[src/rtl/lc2k_pkg.sv]
// Shared LC2K definitions: opcode field location, HALT encoding and fetch FSM states.
package lc2k_pkg;

    localparam int unsigned INST_W  = 32;
    localparam int unsigned OPC_MSB = 24;
    localparam int unsigned OPC_LSB = 22;
    localparam logic [2:0]  OPC_HALT = 3'b110;

    typedef enum logic [1:0] {
        S_IDLE = 2'd0,
        S_REQ  = 2'd1,
        S_HOLD = 2'd2,
        S_HALT = 2'd3
    } fetch_state_t;

endpackage

[src/rtl/lc2k_fetch_unit.sv]
// LC2K instruction fetch: owns the PC, reads imem over req/ack and hands
// instructions to decode over valid/ready; honours redirects and stops on halt.
module lc2k_fetch_unit
    import lc2k_pkg::*;
#(
    parameter int unsigned       ADDR_W   = 16,
    parameter logic [ADDR_W-1:0] RESET_PC = '0
) (
    input  logic              clk,
    input  logic              reset,
    output logic              imem_req,
    output logic [ADDR_W-1:0] imem_addr,
    input  logic              imem_ack,
    input  logic [INST_W-1:0] imem_rdata,
    output logic              inst_valid,
    input  logic              inst_ready,
    output logic [INST_W-1:0] inst_word,
    output logic [ADDR_W-1:0] inst_pc,
    output logic [ADDR_W-1:0] inst_pc_plus_one,
    input  logic              redirect,
    input  logic [ADDR_W-1:0] redirect_pc,
    output logic              halted
);

    fetch_state_t      r_state;
    logic [ADDR_W-1:0] r_pc;
    logic [ADDR_W-1:0] r_addr;
    logic              r_drop;
    logic [INST_W-1:0] r_inst_word;
    logic [ADDR_W-1:0] r_inst_pc;

    logic [ADDR_W-1:0] w_pc_inc;
    logic              w_is_halt;

    assign w_pc_inc  = r_pc + ADDR_W'(1);
    assign w_is_halt = (r_inst_word[OPC_MSB:OPC_LSB] == OPC_HALT);

    // r_addr is the address on the bus; it only follows r_pc once the
    // outstanding request has been acked, so a pending redirect lives in r_pc.
    always_ff @(posedge clk or posedge reset) begin
        if (reset) begin
            r_state     <= S_IDLE;
            r_pc        <= RESET_PC;
            r_addr      <= RESET_PC;
            r_drop      <= 1'b0;
            r_inst_word <= '0;
            r_inst_pc   <= '0;
        end else begin
            case (r_state)
                S_IDLE: begin
                    r_addr  <= r_pc;
                    r_state <= S_REQ;
                end
                S_REQ: begin
                    if (imem_ack) begin
                        if (r_drop || redirect) begin
                            r_drop <= 1'b0;
                            if (redirect) begin
                                r_pc   <= redirect_pc;
                                r_addr <= redirect_pc;
                            end else begin
                                r_addr <= r_pc;
                            end
                        end else begin
                            r_inst_word <= imem_rdata;
                            r_inst_pc   <= r_pc;
                            r_state     <= S_HOLD;
                        end
                    end else if (redirect) begin
                        r_pc   <= redirect_pc;
                        r_drop <= 1'b1;
                    end
                end
                S_HOLD: begin
                    if (redirect) begin
                        r_pc    <= redirect_pc;
                        r_addr  <= redirect_pc;
                        r_state <= S_REQ;
                    end else if (inst_ready) begin
                        r_pc    <= w_pc_inc;
                        r_addr  <= w_pc_inc;
                        r_state <= w_is_halt ? S_HALT : S_REQ;
                    end
                end
                S_HALT: begin
                    r_state <= S_HALT;
                end
                default: begin
                    r_state <= S_IDLE;
                end
            endcase
        end
    end

    assign imem_req         = (r_state == S_REQ);
    assign inst_valid       = (r_state == S_HOLD);
    assign halted           = (r_state == S_HALT);
    assign imem_addr        = r_addr;
    assign inst_word        = r_inst_word;
    assign inst_pc          = r_inst_pc;
    assign inst_pc_plus_one = r_inst_pc + ADDR_W'(1);

endmodule

[config.mk]
export PLATFORM = ihp-sg13g2
export DESIGN_NAME = lc2k_fetch_unit
export DESIGN_NICKNAME = d
export VERILOG_FILES = /design/src/rtl/lc2k_pkg.sv /design/src/rtl/lc2k_fetch_unit.sv
export SDC_FILE = /design/constraint.sdc
export NUM_CORES = 1
export LEC_CHECK = 0
export BUFFER_PORTS_ARGS = -buffer_cell sg13g2_buf_2
export CAP_MARGIN = 30
export CELL_PAD_IN_SITES_DETAIL_PLACEMENT = 0
export CELL_PAD_IN_SITES_GLOBAL_PLACEMENT = 1
export CORE_ASPECT_RATIO = 1.5
export CORE_MARGIN = 24
export CORE_UTILIZATION = 30
export DETAILED_ROUTE_END_ITERATION = 10
export GPL_TIMING_DRIVEN = 0
export MAX_ROUTING_LAYER = Metal4
export PLACE_DENSITY = 0.72
export SYNTH_ARGS = -nofsm -noshare
export SYNTH_HDL_FRONTEND = slang
export SYNTH_SLANG_ARGS = --single-unit
export TNS_END_PERCENT = 30
[constraint.sdc]
create_clock -name clk -period 2.6 [get_ports clk]
set_input_delay 0.26 -clock clk [delete_from_list [all_inputs] [get_ports clk]]
set_output_delay 0.26 -clock clk [all_outputs]
set_load 0.05 [all_outputs]
# [Yosys cells after proc, flatten, opt, wreduce, memory -nomap -nowiden]
# Index checks and enable logic that the tools add are counted.
[word_totals] latch_bits=0 reg_bits=83 ram_bits=0 n_memories=0 rom_bits=0
[op_classes] mul=0 n_eq_ne=10 mux=17 div=0 reduce_logical=10 add_sub_neg=2 shift=0 n_bitwise=1 magnitude_cmp=0
[op_table] operator="16-bit 2-to-1 mux" n=6
[op_table] operator="16-bit one-hot mux with 3 select lines" n=1
[op_table] operator="16-bit by 1-bit adder with 16-bit output (second input constant)" n=2
[op_table] operator="16-bit one-hot mux with 2 select lines" n=1
[op_table] operator="3-bit AND reduction" n=4
[op_table] operator="2-bit 2-to-1 mux" n=5
[op_table] operator="2-bit one-hot mux with 4 select lines" n=1
[op_table] operator="2-bit by 1-bit != test with 1-bit output (second input constant)" n=3
[op_table] operator="2-bit == test (second input constant)" n=2
[op_table] operator="4-bit AND reduction" n=1
[op_table] operator="2-bit nonzero test" n=2
[op_table] operator="3-bit == test (second input constant)" n=1
[op_table] operator="1-bit 2-to-1 mux" n=3
[op_table] operator="3-bit by 1-bit != test with 1-bit output (second input constant)" n=1
[op_table] operator="3-bit by 2-bit != test with 1-bit output (second input constant)" n=1
[op_table] operator="3-bit nonzero test" n=1
[op_table] operator="2-bit by 1-bit == test with 1-bit output (second input constant)" n=1
[op_table] operator="2-bit logical NOT" n=1
[op_table] operator="2-bit != test (second input constant)" n=1
[op_table] operator="1-bit logical OR" n=1
[op_table] operator="1-bit NOT" n=1

# [Longest topological paths before layout]
# Gate-level depths: netlist of run 1.
[depth] depth_word=5 ltp_mapped=9 mapped_depth_nobuf=6

# [Worst setup path after synthesis of run 1]
# Ideal clock, no wire load.
[synth_timing] kind="register to output" startpoint="register r_inst_pc[1] (netlist: inst_pc[1])" endpoint="output port inst_pc_plus_one[15]" t_arrival_ns=1.426 required_time_ns=2.340 slack_ns=0.914 n_path_buf=0 stages_incl_launch_ff=6 cell_sequence="dfrbpq_1 -> nand4_1 -> or4_1 -> nor3_1 -> nand2_1 -> xnor2_1"
[synth_via] elab_chain_cells=1
[synth_rtl] element="start, declared" line_no="lc2k_fetch_unit.sv:30" source="logic [ADDR_W-1:0] r_inst_pc;"
[synth_rtl] element="start signal, assigned" line_no="lc2k_fetch_unit.sv:66" source="r_inst_pc <= r_pc;"
[synth_rtl] element="16-bit by 1-bit adder with 16-bit output" line_no="lc2k_fetch_unit.sv:101" source="assign inst_pc_plus_one = r_inst_pc + ADDR_W'(1);"
[synth_rtl] element="end, declared" line_no="lc2k_fetch_unit.sv:19" source="output logic [ADDR_W-1:0] inst_pc_plus_one,"
# Every way passes these cells.

# [Final worst setup path of run 1]
[layout_timing] startpoint="register r_state[0]" endpoint="output port inst_valid"
[layout_via] elab_chain_cells=1
[layout_rtl] element="start, declared" line_no="lc2k_fetch_unit.sv:25" source="fetch_state_t r_state;"
[layout_rtl] element="start signal, assigned" line_no="lc2k_fetch_unit.sv:82" source="r_state <= w_is_halt ? S_HALT : S_REQ;"
[layout_rtl] element="2-bit == test" line_no="lc2k_fetch_unit.sv:96" source="assign inst_valid = (r_state == S_HOLD);"
[layout_rtl] element="end, declared" line_no="lc2k_fetch_unit.sv:15" source="output logic inst_valid,"
# Every way passes these cells.

==> results of run 1 <==
[layer usage]
| metal | up-vias | wire [um] |
|---|---|---|
| Metal1 | 2339 | - |
| Metal2 | 2199 | 12800 |
| Metal3 | 246 | 10700 |
| Metal4 | 0 | 2060 |
| Metal5 | - | 0 |
[cells by family after synthesis]
group	share of synthesized area [%]
simple gates	17.4
mux	9.86
flops	46.0
buf+inv	8.84
compound gates	13.7
xor+xnor	4.27
[where the power goes]
group          internal (mW)  switching [mW]
combinational          0.749            1.60
clock                  0.935           0.430
sequential              2.48           0.237
total                   4.16            2.26
[layout make-up]
cell class	count	share of cell area, %
Timing Repair Buffer	181	13.9
Multi-Input combinational cell	367	35.6
Clock buffer	17	6.68
Clock inverter	13	0.630
Sequential cell	83	36.2
Inverter	29	1.44
Buffer	50	5.53
[registers in the layout (all words and copies together) (netlist names)]
| register | count |
|---|---|
| r_drop | 1 |
| r_pc | 16 |
| imem_addr | 16 |
| inst_word | 32 |
| r_state | 2 |
| inst_pc | 16 |
[synth_stat cells, types with 8 or more instances]
cell type | instances | share of area (%)
a22oi_1 | 21 | 2.6
nor3_1 | 8 | 0.82
a21oi_1 | 21 | 2.2
inv_1 | 27 | 1.7
buf_8 | 12 | 3.2
nand2b_1 | 18 | 1.8
dfrbpq_1 | 83 | 46
nand3_1 | 32 | 3.3
nand4_1 | 16 | 2.0
buf_1 | 19 | 1.6
and2_1 | 10 | 1.0
mux2_1 | 47 | 9.6
nand2_1 | 43 | 3.5
nor2_1 | 25 | 2.1
a221oi_1 | 9 | 1.5
a21o_1 | 8 | 1.1
buf_2 | 14 | 1.4
xnor2_1 | 21 | 3.4
o21ai_1 | 62 | 6.4
[how the worst max path moves through the flow]
stage | cells past startpoint | to | from | slack, ps
CTS | 6 | inst_pc_plus_one[15] | inst_pc[1]$_DFFE_PP0P_ | 570
global placement | 2 | inst_pc[3]$_DFFE_PP0P_ | reset | 70
finish | 8 | inst_valid | r_state[0]$_DFFE_PP0P_ | 650
floorplan | 1 | imem_addr[0]$_DFFE_PP0P_ | reset | 690
global route | 6 | inst_pc_plus_one[15] | inst_pc[0]$_DFFE_PP0P_ | 400
detailed placement | 9 | inst_word[4]$_DFFE_PP0P_ | r_state[0]$_DFFE_PP0P_ | 790
==> out/metrics.csv, run 1 <==
stage;metric;value;unit
outcome;status;finished, violations left;
outcome;violations;max-fanout violations;
worst_setup_path;crit_path_start_kind;register;
detailed_routing;wl_per_cell;34.6;um
grt;grt_pass1_wl;37800;um
logic_synthesis;ys_types;33;
worst_setup_path;critPathBufInv;7;
layout;finish.utilization;39.2;%
clock_tree;numCtsBuffers;17;
worst_setup_path;worst_path_largest_cell_delay;240;ps
timing;hold_viol_final;0;
logic_synthesis;syn_nets;582;
place;dp_hpwl;21200;um
layout;area_delta_synth_final;26.9;%
layout;seqCellArea;4070;sq um
hold_path;min_to;r_drop$_DFFE_PP0P_;
power_and_ir_drop;power_density;573;nW/um^2
worst_setup_path;reg2reg_to;inst_word[22]$_DFFE_PP0P_;
floorplan;n_tap_cell;0;
logic_synthesis;synth_area_per_cell;16.7;sq um
layout;diodes;0;
timing;fin_worst_skew;5.37;ps
grt;grt_max_degree;17;
logic_synthesis;ys_ff_latch;83;
place;placed_cell_area;10400;sq um
logic_synthesis;netlist_instances;529;
timing;drv_fanout;1;
timing;fin_ws;648;ps
floorplan;dieArea;48600;sq um
worst_setup_path;endpoint_kind;output pin;
worst_setup_path;slowest_stage;buf_1;
hold_path;hold_path_depth;2;
worst_setup_path;critPathTopFamily;buffers and inverters;
detailed_routing;num_vias;4784;
layout;post_layout_nonfiller_instances;740;
detailed_routing;drc;0;
clock_tree;root_buffer;buf_8;
grt;top_usage_layer;Metal2;
worst_setup_path;path_cells;buf_4 > nand2b_1 > buf_8 > buf_1 > inv_2 > buf_1 > buf_1 > buf_2;
worst_setup_path;reg2reg_slack;810;ps
grt;grt_util_metal4;0.816;%
layout;multi_input_area;4000;sq um
floorplan;rows;54;
worst_setup_path;worstPathMaxFanout;8;
timing;fmax;0.512;GHz
grt;grt_pass1_vias;4875;
place;dp_cells;709;
timing;setup_viol;0;
timing;max_slew_margin;82.8;%
hold_path;hp-class;input port to register;
job;maxCapViolations;0;
floorplan;die_w;188;um
hold_path;hold_start;imem_ack;
timing;whs;124;ps
layout;fin_nets;782;
worst_setup_path;worstPathArrival;1690;ps
clock_tree;clockBufferDepth;2;
layout;final_cell_mix;148 x buf_2, 83 x dfrbpq_1, 66 x buf_1;
place;port-buffer-count;134;
floorplan;initial_core_util;30.9;%
clock_tree;clock_latency;300;ps
clock_tree;cts.repair.resized;0;
power_and_ir_drop;total_power;6.43;mW
detailed_routing;wirelength;25600;um
power_and_ir_drop;p_leak;1160;nW
place;place.gp.congestion;0.686;
place;post-place-ws;789;ps
grt;grt.metal3_usage;10.4;%
layout;drive_gt1_share;25.4;%
clock_tree;clkTransAtPathRegs;30;ps
logic_synthesis;synth_area;8850;sq um
clock_tree;h-tree-depth;4;
logic_synthesis;ys_dominant_reg_cell;dfrbpq_1;
logic_synthesis;ys_warn_count;1;
layout;layout.cells.most_common;buf_2;
detailed_routing;drt_first_pass_iters;4;
detailed_routing;avgViaCountPerCell;6.46;
power_and_ir_drop;ir_worst_vdd;5.93;mV
timing;maxSlewViolCount;0;
timing;tightest_slew;432;ps
timing;setup_tns;0;ps
worst_setup_path;rr_worst_depth;9;
clock_tree;clock_sinks;83;
clock_tree;tritoncts;done;
detailed_routing;drt-initial-drc-count;306;
grt;use_metal2;18.3;%
worst_setup_path;critPathRequiredTime;2340;ps
floorplan;die_h;258;um
timing;fin_crit_sh;75.1;%
floorplan;io_pins;136;
detailed_routing;postRouteAntennaNets;0;
grt;overflow;0;
clock_tree;postCtsSetupRepairBufs;0;
grt;antenna_found_initial;0;
grt;grtUsageTotal;9.87;%
timing;rsz0062_at_grt;false;
layout;design_area;11200;sq um
worst_setup_path;crit_top_cell;buf_1;
worst_setup_path;path_class;register to output pin;
layout;fill_cells;1827;
worst_setup_path;timing.rr.start;r_state[0]$_DFFE_PP0P_;
floorplan;core;28600;sq um
timing;min_period;1950;ps
clock_tree;ctsHoldBuffers;0;
logic_synthesis;ys_seq_area_share;46.0;%
No activity file was read; power rests on OpenSTA's default activity.
==> run 2: changes to the inputs <==
--- a/config.mk
+++ b/config.mk
@@ -5,6 +5,7 @@
 export SDC_FILE = /design/constraint.sdc
 export NUM_CORES = 1
 export LEC_CHECK = 0
+export ABC_AREA = 1
 export BUFFER_PORTS_ARGS = -buffer_cell sg13g2_buf_2
 export CAP_MARGIN = 30
 export CELL_PAD_IN_SITES_DETAIL_PLACEMENT = 0
@@ -15,7 +16,7 @@
 export DETAILED_ROUTE_END_ITERATION = 10
 export GPL_TIMING_DRIVEN = 0
 export MAX_ROUTING_LAYER = Metal4
-export PLACE_DENSITY = 0.72
+export PLACE_DENSITY = 0.74
 export SYNTH_ARGS = -nofsm -noshare
 export SYNTH_HDL_FRONTEND = slang
 export SYNTH_SLANG_ARGS = --single-unit
==> constraint.sdc (replaced) <==
create_clock -name clk -period 2.01 [get_ports clk]
set_input_delay 0.201 -clock clk [delete_from_list [all_inputs] [get_ports clk]]
set_output_delay 0.201 -clock clk [all_outputs]
set_load 0.05 [all_outputs]
==> run 2 against run 1 <==
  * The flow still finishes with violations (max-fanout violations)
  * Global-route usage is 0.86 points lower
  * Via count decreased by 15%
  * Register-to-register slack got worse by 630 ps
  * Sequential power increased by 34%
  * Routed wire length down 17%
  * Area after synthesis shrank 14%
  * Clock skew is 1.4 ps lower
==> out/metrics.csv, run 2 <==
stage;metric;value;unit;change
worst_setup_path;slowest_stage;dfrbpq_2;;
place;place.gp.congestion;0.720;;+5.0%
detailed_routing;wl_metal2;11200;um;-12%
layout;fin_nets;710;;-9.2%
worst_setup_path;worst_path_largest_cell_delay;200;ps;-40 ps
floorplan;dieArea;43300;sq um;-11%
clock_tree;ctsHoldBuffers;0;;unchanged
layout;layout.cells.most_common;buf_2;;
place;post-place-ws;-194;ps;-983 ps
detailed_routing;wl_per_cell;31.8;um;-8.1%
place;dp_cells;617;;-13%
timing;fmax;0.531;GHz;
floorplan;core;24500;sq um;-14%
layout;drive_gt1_share;27.5;%;+2.1 points
logic_synthesis;ys_ff_latch;83;;unchanged
logic_synthesis;ys_warn_count;1;;unchanged
timing;fin_crit_sh;93.6;%;
detailed_routing;drc;0;;unchanged
clock_tree;clock_latency;290;ps;about the same
grt;grt_pass1_vias;4132;;-15%
logic_synthesis;yosys-top-cells-area;dfrbpq_1 53%, mux2_1 7.4%, nand2_1 6.2%;;
worst_setup_path;critPathRequiredTime;1810;ps;-530 ps
job;maxCapViolations;0;;unchanged
worst_setup_path;critPathTopFamily;simple AND/OR/NAND/NOR gates;;
layout;diodes;0;;unchanged
outcome;violations;max-fanout violations;;
layout;post_layout_nonfiller_instances;668;;-9.7%
clock_tree;tritoncts;done;;
grt;overflow;0;;unchanged
grt;antenna_found_initial;0;;unchanged
logic_synthesis;ys_seq_area_share;53.5;%;+7.5 points
worst_setup_path;path_cells;nor2b_2 > nand2_2 > nor2b_2 > nand2_2 > nor2b_2 > nand2_2 > nor2b_2 > buf_1 > buf_1 > buf_1 > buf_1 > buf_1 > buf_1 > xor2_1 > buf_8;;
worst_setup_path;endpoint_kind;output pin;;
timing;hold_viol_final;0;;unchanged
outcome;status;finished, violations left;;
worst_setup_path;crit_top_cell;buf_1;;
logic_synthesis;synth_top_area_cell;dfrbpq_1;;
detailed_routing;avgViaCountPerCell;6.06;;-6.3%
layout;largest_reg_flops;32;;unchanged
floorplan;die_w;178;um;-5.4%
clock_tree;clkTransAtPathRegs;30;ps;about the same
hold_path;hp-class;input port to register;;
timing;tightest_slew;380;ps;-52.1 ps
place;dp_hpwl;17000;um;-20%
clock_tree;root_buffer;buf_8;;
floorplan;io_pins;136;;unchanged
worst_setup_path;crit_path_start_kind;register;;
clock_tree;numCtsBuffers;17;;unchanged
logic_synthesis;ys_dominant_reg_cell;dfrbpq_1;;
detailed_routing;wl_metal4;988;um;-52%
detailed_routing;num_vias;4046;;-15%
worst_setup_path;worstPathMaxFanout;4;;-4
worst_setup_path;critPathBufInv;7;;unchanged
logic_synthesis;synth_area;7610;sq um;-14%
floorplan;die_h;243;um;-5.9%
logic_synthesis;synth.most_common_cell;dfrbpq_1;;
logic_synthesis;synth_area_per_cell;17.1;sq um;+2.4%
clock_tree;clockBufferDepth;2;;unchanged
detailed_routing;wl_metal3;9040;um;-16%
layout;final_cell_mix;136 x buf_2, 80 x dfrbpq_1, 77 x buf_1;;
floorplan;rows;50;;-7.4%
detailed_routing;postRouteAntennaNets;0;;unchanged
logic_synthesis;ys_types;25;;-24%
floorplan;initial_core_util;31.1;%;+0.12 points
power_and_ir_drop;p_leak;955;nW;-17%
clock_tree;clock_sinks;83;;unchanged
detailed_routing;drt-initial-drc-count;304;;-0.65%
worst_setup_path;path_class;register to output pin;;
logic_synthesis;synth_top_area_share;53.5;%;+7.5 points
logic_synthesis;synthTopCellsByCount;83 x dfrbpq_1, 65 x nand2_1, 49 x inv_1, 37 x o21ai_1, 31 x mux2_1;;
timing;fin_worst_skew;3.94;ps;-1.43 ps
power_and_ir_drop;ir_worst_vdd;10.5;mV;+77%
logic_synthesis;syn_nets;497;;-15%
timing;max_slew_margin;84.9;%;+2.1 points
detailed_routing;drt_first_pass_iters;4;;unchanged
worst_setup_path;worstPathArrival;1680;ps;about the same
floorplan;n_tap_cell;0;;unchanged
timing;maxSlewViolCount;0;;unchanged
timing;drv_fanout;1;;unchanged
grt;grt_max_degree;17;;unchanged
layout;area_delta_synth_final;33.7;%;
timing;fin_ws;128;ps;-520 ps
grt;grt_pass1_wl;30500;um;-19%
timing;setup_viol;0;;unchanged
detailed_routing;wirelength;21200;um;-17%
power_and_ir_drop;power_density;848;nW/um^2;+48%
grt;grtUsageTotal;9.01;%;-0.86 points
place;port-buffer-count;134;;unchanged
clock_tree;h-tree-depth;4;;unchanged
logic_synthesis;netlist_instances;444;;-16%
timing;rsz0062_at_grt;true;;
timing;min_period;1880;ps;
run 2: cell type report:
cell class | count | area, sq um
clock buffers | 17 | 749
clock inverters | 13 | 70.8
multi-input cells | 288 | 3110
fillers | 1534 | 14300
repair buffers | 194 | 1720
plain buffers | 24 | 185
inverters | 49 | 267
flip-flops and latches | 83 | 4070
run 2: power by group:
group          switching (mW)  internal, mW
registers               0.338          3.28
logic                    2.22          1.02
clock network           0.559          1.21
run 2: final timing paths:
path	startpoint	to	slack, ps	cells past startpoint
max in group asynchronous	reset	inst_word[8]$_DFFE_PP0P_	1090	6
setup / recovery	inst_pc[2]$_DFFE_PP0P_	inst_pc_plus_one[9]	130	15
hold reg to reg	imem_addr[6]$_DFFE_PP0P_	imem_addr[6]$_DFFE_PP0P_	300	2
hold / removal	imem_ack	r_drop$_DFFE_PP0P_	50	2
min in group asynchronous	reset	r_pc[6]$_DFFE_PP0P_	480	4
setup reg to reg	r_state[1]$_DFFE_PP0P_	imem_addr[9]$_DFFE_PP0P_	180	14
run 2: metal layers:
layer | vias up | GRT usage [%] | part of all wire [%]
Metal1 | 2048 | - | -
Metal2 | 1876 | 17.0 | 53
Metal3 | 122 | 9.65 | 43
Metal4 | 0 | 0.167 | 4.7
Metal5 | - | - | 0
run 2: cell families after synthesis:
| family | after synthesis | share of synthesized area [%] |
|---|---|---|
| flip-flops | 83 | 53.5 |
| buffers and inverters | 73 | 5.94 |
| XOR/XNOR | 14 | 2.67 |
| AO/OA/AOI/OAI | 118 | 16.4 |
| multiplexers | 31 | 7.40 |
| AND/OR/NAND/NOR | 125 | 14.1 |
run 2: metrics by stage:
stage / instance area (sq um) / util [%] / TNS, ps / power [mW] / hold WS [ps]
floorplan: 7610 / - / 0 / 5.75 / 272
global placement: 8820 / 36.0 / -35690 / 6.75 / 284
detailed placement: 9100 / 37.2 / -1460 / 6.82 / 288
CTS: 10100 / 41.3 / -38.7 / 8.69 / 36.1
global route: 10200 / 41.5 / -164 / 9.02 / 33.8
finish: 10200 / 41.5 / 0 / 8.62 / 48.4
run 2: timing repair:
action,CTS,global route
endpoints found under the hold margin,0,0
pin swaps,4,5
setup buffers,15,7
setup endpoints to repair,12,17
gates resized for setup,16,4
==> run 3: changes to the inputs <==
==> constraint.sdc (replaced) <==
create_clock -name clk -period 2.2 [get_ports clk]
set_input_delay 0.22 -clock clk [delete_from_list [all_inputs] [get_ports clk]]
set_output_delay 0.22 -clock clk [all_outputs]
set_load 0.05 [all_outputs]
==> run 3 against run 2 <==
  * The run still ends with max-fanout violations unresolved
  * Sequential cell count unchanged
  * Die area unchanged
  * Highest routed layer unchanged
  * Total power decreased by 9.3%
  * Clock-buffer cell count unchanged
==> out/metrics.csv, run 3 (synthesis results as in run 2) <==
stage;metric;value;unit;change
grt;grt_max_degree;17;;unchanged
clock_tree;clkTransAtPathRegs;30;ps;about the same
detailed_routing;drt-initial-drc-count;296;;-2.6%
floorplan;dieArea;43300;sq um;unchanged
place;place.gp.congestion;0.720;;unchanged
layout;fill_cells;1539;;+0.33%
layout;layout.cells.most_common;buf_2;;
clock_tree;clockBufferDepth;2;;unchanged
grt;grt_pass1_vias;4122;;-0.24%
worst_setup_path;worstPathMaxFanout;5;;+1
worst_setup_path;reg2reg_slack;230;ps;+50 ps
worst_setup_path;critPathRequiredTime;1980;ps;+170 ps
detailed_routing;drt_first_pass_iters;4;;unchanged
timing;maxSlewViolCount;0;;unchanged
power_and_ir_drop;power_density;782;nW/um^2;-7.8%
detailed_routing;wirelength;21000;um;-1.1%
timing;fin_crit_sh;91.7;%;
clock_tree;h-tree-depth;4;;unchanged
detailed_routing;wl_per_cell;32.2;um;+1.3%
grt;grt_pass1_wl;30300;um;-0.69%
clock_tree;clock_latency;300;ps;about the same
clock_tree;numCtsBuffers;17;;unchanged
worst_setup_path;worst_path_largest_cell_delay;220;ps;+20 ps
outcome;violations;max-fanout violations;;
timing;max_slew_margin;84.5;%;-0.38 points
layout;multi_input_area;3100;sq um;-0.35%
timing;tightest_slew;389;ps;+9.46 ps
floorplan;core;24500;sq um;unchanged
detailed_routing;num_vias;4006;;-0.99%
floorplan;initial_core_util;31.1;%;unchanged
layout;area_delta_synth_final;31.5;%;
power_and_ir_drop;p_leak;965;nW;+1.0%
timing;rsz0062_at_grt;true;;
place;port-buffer-count;134;;unchanged
power_and_ir_drop;total_power;7.82;mW;-9.3%
clock_tree;root_buffer;buf_8;;
worst_setup_path;reg2reg_to;imem_addr[9]$_DFFE_PP0P_;;
detailed_routing;postRouteAntennaNets;0;;unchanged
timing;fmax;0.496;GHz;
layout;final_cell_mix;137 x buf_2, 80 x dfrbpq_1, 62 x inv_1, 62 x buf_1, 62 x nand2_1;;
worst_setup_path;timing.rr.start;r_state[1]$_DFFE_PP0P_;;
outcome;status;finished, violations left;;
power_and_ir_drop;ir_worst_vdd;9.61;mV;-8.6%
hold_path;hold_start;imem_ack;;
worst_setup_path;crit_path_start_kind;register;;
floorplan;die_w;178;um;unchanged
grt;grtUsageTotal;8.94;%;-0.070 points
timing;min_period;2020;ps;
detailed_routing;avgViaCountPerCell;6.14;;+1.4%
hold_path;hp-class;input port to register;;
timing;hold_viol_final;0;;unchanged
place;placed_cell_area;9100;sq um;unchanged
layout;seqCellArea;4070;sq um;unchanged
grt;antenna_found_initial;0;;unchanged
worst_setup_path;crit_top_cell;nand2_2;;
timing;setup_viol;0;;unchanged
place;post-place-ws;-3.69;ps;+190 ps
place;dp_hpwl;17000;um;unchanged
layout;largest_reg_flops;32;;unchanged
layout;drive_gt1_share;27.8;%;+0.22 points
layout;design_area;10000;sq um;-1.6%
worst_setup_path;endpoint_kind;output pin;;
layout;fin_nets;694;;-2.3%
detailed_routing;drc;0;;unchanged
timing;fin_worst_skew;4.09;ps;+0.159 ps
job;maxCapViolations;0;;unchanged
floorplan;die_h;243;um;unchanged
clock_tree;clock_sinks;83;;unchanged
worst_setup_path;rr_worst_depth;14;;unchanged
worst_setup_path;path_class;register to output pin;;
layout;post_layout_nonfiller_instances;652;;-2.4%
layout;finish.utilization;40.8;%;-0.68 points
hold_path;hold_path_depth;2;;unchanged
hold_path;min_to;r_drop$_DFFE_PP0P_;;
clock_tree;tritoncts;done;;
floorplan;rows;50;;unchanged
worst_setup_path;worstPathArrival;1800;ps;+120 ps
timing;fin_ws;184;ps;+55.2 ps
floorplan;io_pins;136;;unchanged
grt;overflow;0;;unchanged
floorplan;n_tap_cell;0;;unchanged
layout;diodes;0;;unchanged
place;dp_cells;617;;unchanged
timing;drv_fanout;1;;unchanged
worst_setup_path;slowest_stage;dfrbpq_2;;
worst_setup_path;path_cells;nand2_2 > nor2b_2 > nand2_2 > nor2b_2 > nand2_2 > nor2b_2 > nand2_2 > nor2b_2 > nand2_2 > nor2b_2 > nand2_2 > nor3_2 > nand2_1 > xnor2_1 > buf_8;;
==> run 3: where the power goes <==
part           internal, mW  switching, mW
Sequential             3.00          0.316
Combinational         0.882           2.01
Clock                  1.10          0.511
Total                  4.99           2.83
==> run 3: metal layers <==
metal | vias to the layer above | GRT usage [%] | wire, um
Metal1 | 2014 | - | -
Metal2 | 1865 | 16.9 | 11100
Metal3 | 127 | 9.59 | 9000
Metal4 | 0 | 0.167 | 911
Metal5 | - | - | 0
==> run 3: worst max-delay path by stage <==
stage,start,endpoint,slack (ps),cells after the start
4_1_cts,inst_pc[2]$_DFFE_PP0P_,inst_pc_plus_one[15],10,14
3_3_place_gp,reset,imem_addr[7]$_DFFE_PP0P_,-300,2
5_1_grt,inst_pc[1]$_DFFE_PP0P_,inst_pc_plus_one[15],-40,15
3_5_place_dp,r_state[1]$_DFFE_PP0P_,imem_addr[7]$_DFFE_PP0P_,-4,14
6_report,inst_pc[0]$_DFFE_PP0P_,inst_pc_plus_one[15],180,15
2_1_floorplan,inst_pc[0]$_DFFE_PP0P_,inst_pc_plus_one[15],190,14
==> run 3: what timing repair did <==
item,4_1_cts,5_1_grt
resized for setup,6,6
hold buffers,0,0
pin swaps,1,2
endpoints found under the setup margin,9,11
setup buffers,2,3
gates cloned,0,0
==> run 3: per-stage QoR <==
stage                     hold slack (ps)  TNS [ps]
after detailed placement              288     -3.69
after global routing                 52.8     -74.7
final                                67.1         0
after CTS                            55.1         0
after floorplan                       272         0
after global placement                284    -21490
==> run 3: critical path: cells and delay by family (launching register included) <==
family                 cells  cell delay, ps
flip-flops                 1             220
buffers and inverters      1             120
XOR/XNOR                   1             120
AND/OR/NAND/NOR           13            1030
==> run 3: final cells by class <==
cell class | count | area share (%)
buffer | 24 | 1.85
clock buffer | 17 | 7.49
clock inverter | 13 | 0.707
inverter | 49 | 2.67
multi-input combinational | 288 | 31.0
sequential | 83 | 40.7
timing repair buffer | 178 | 15.6
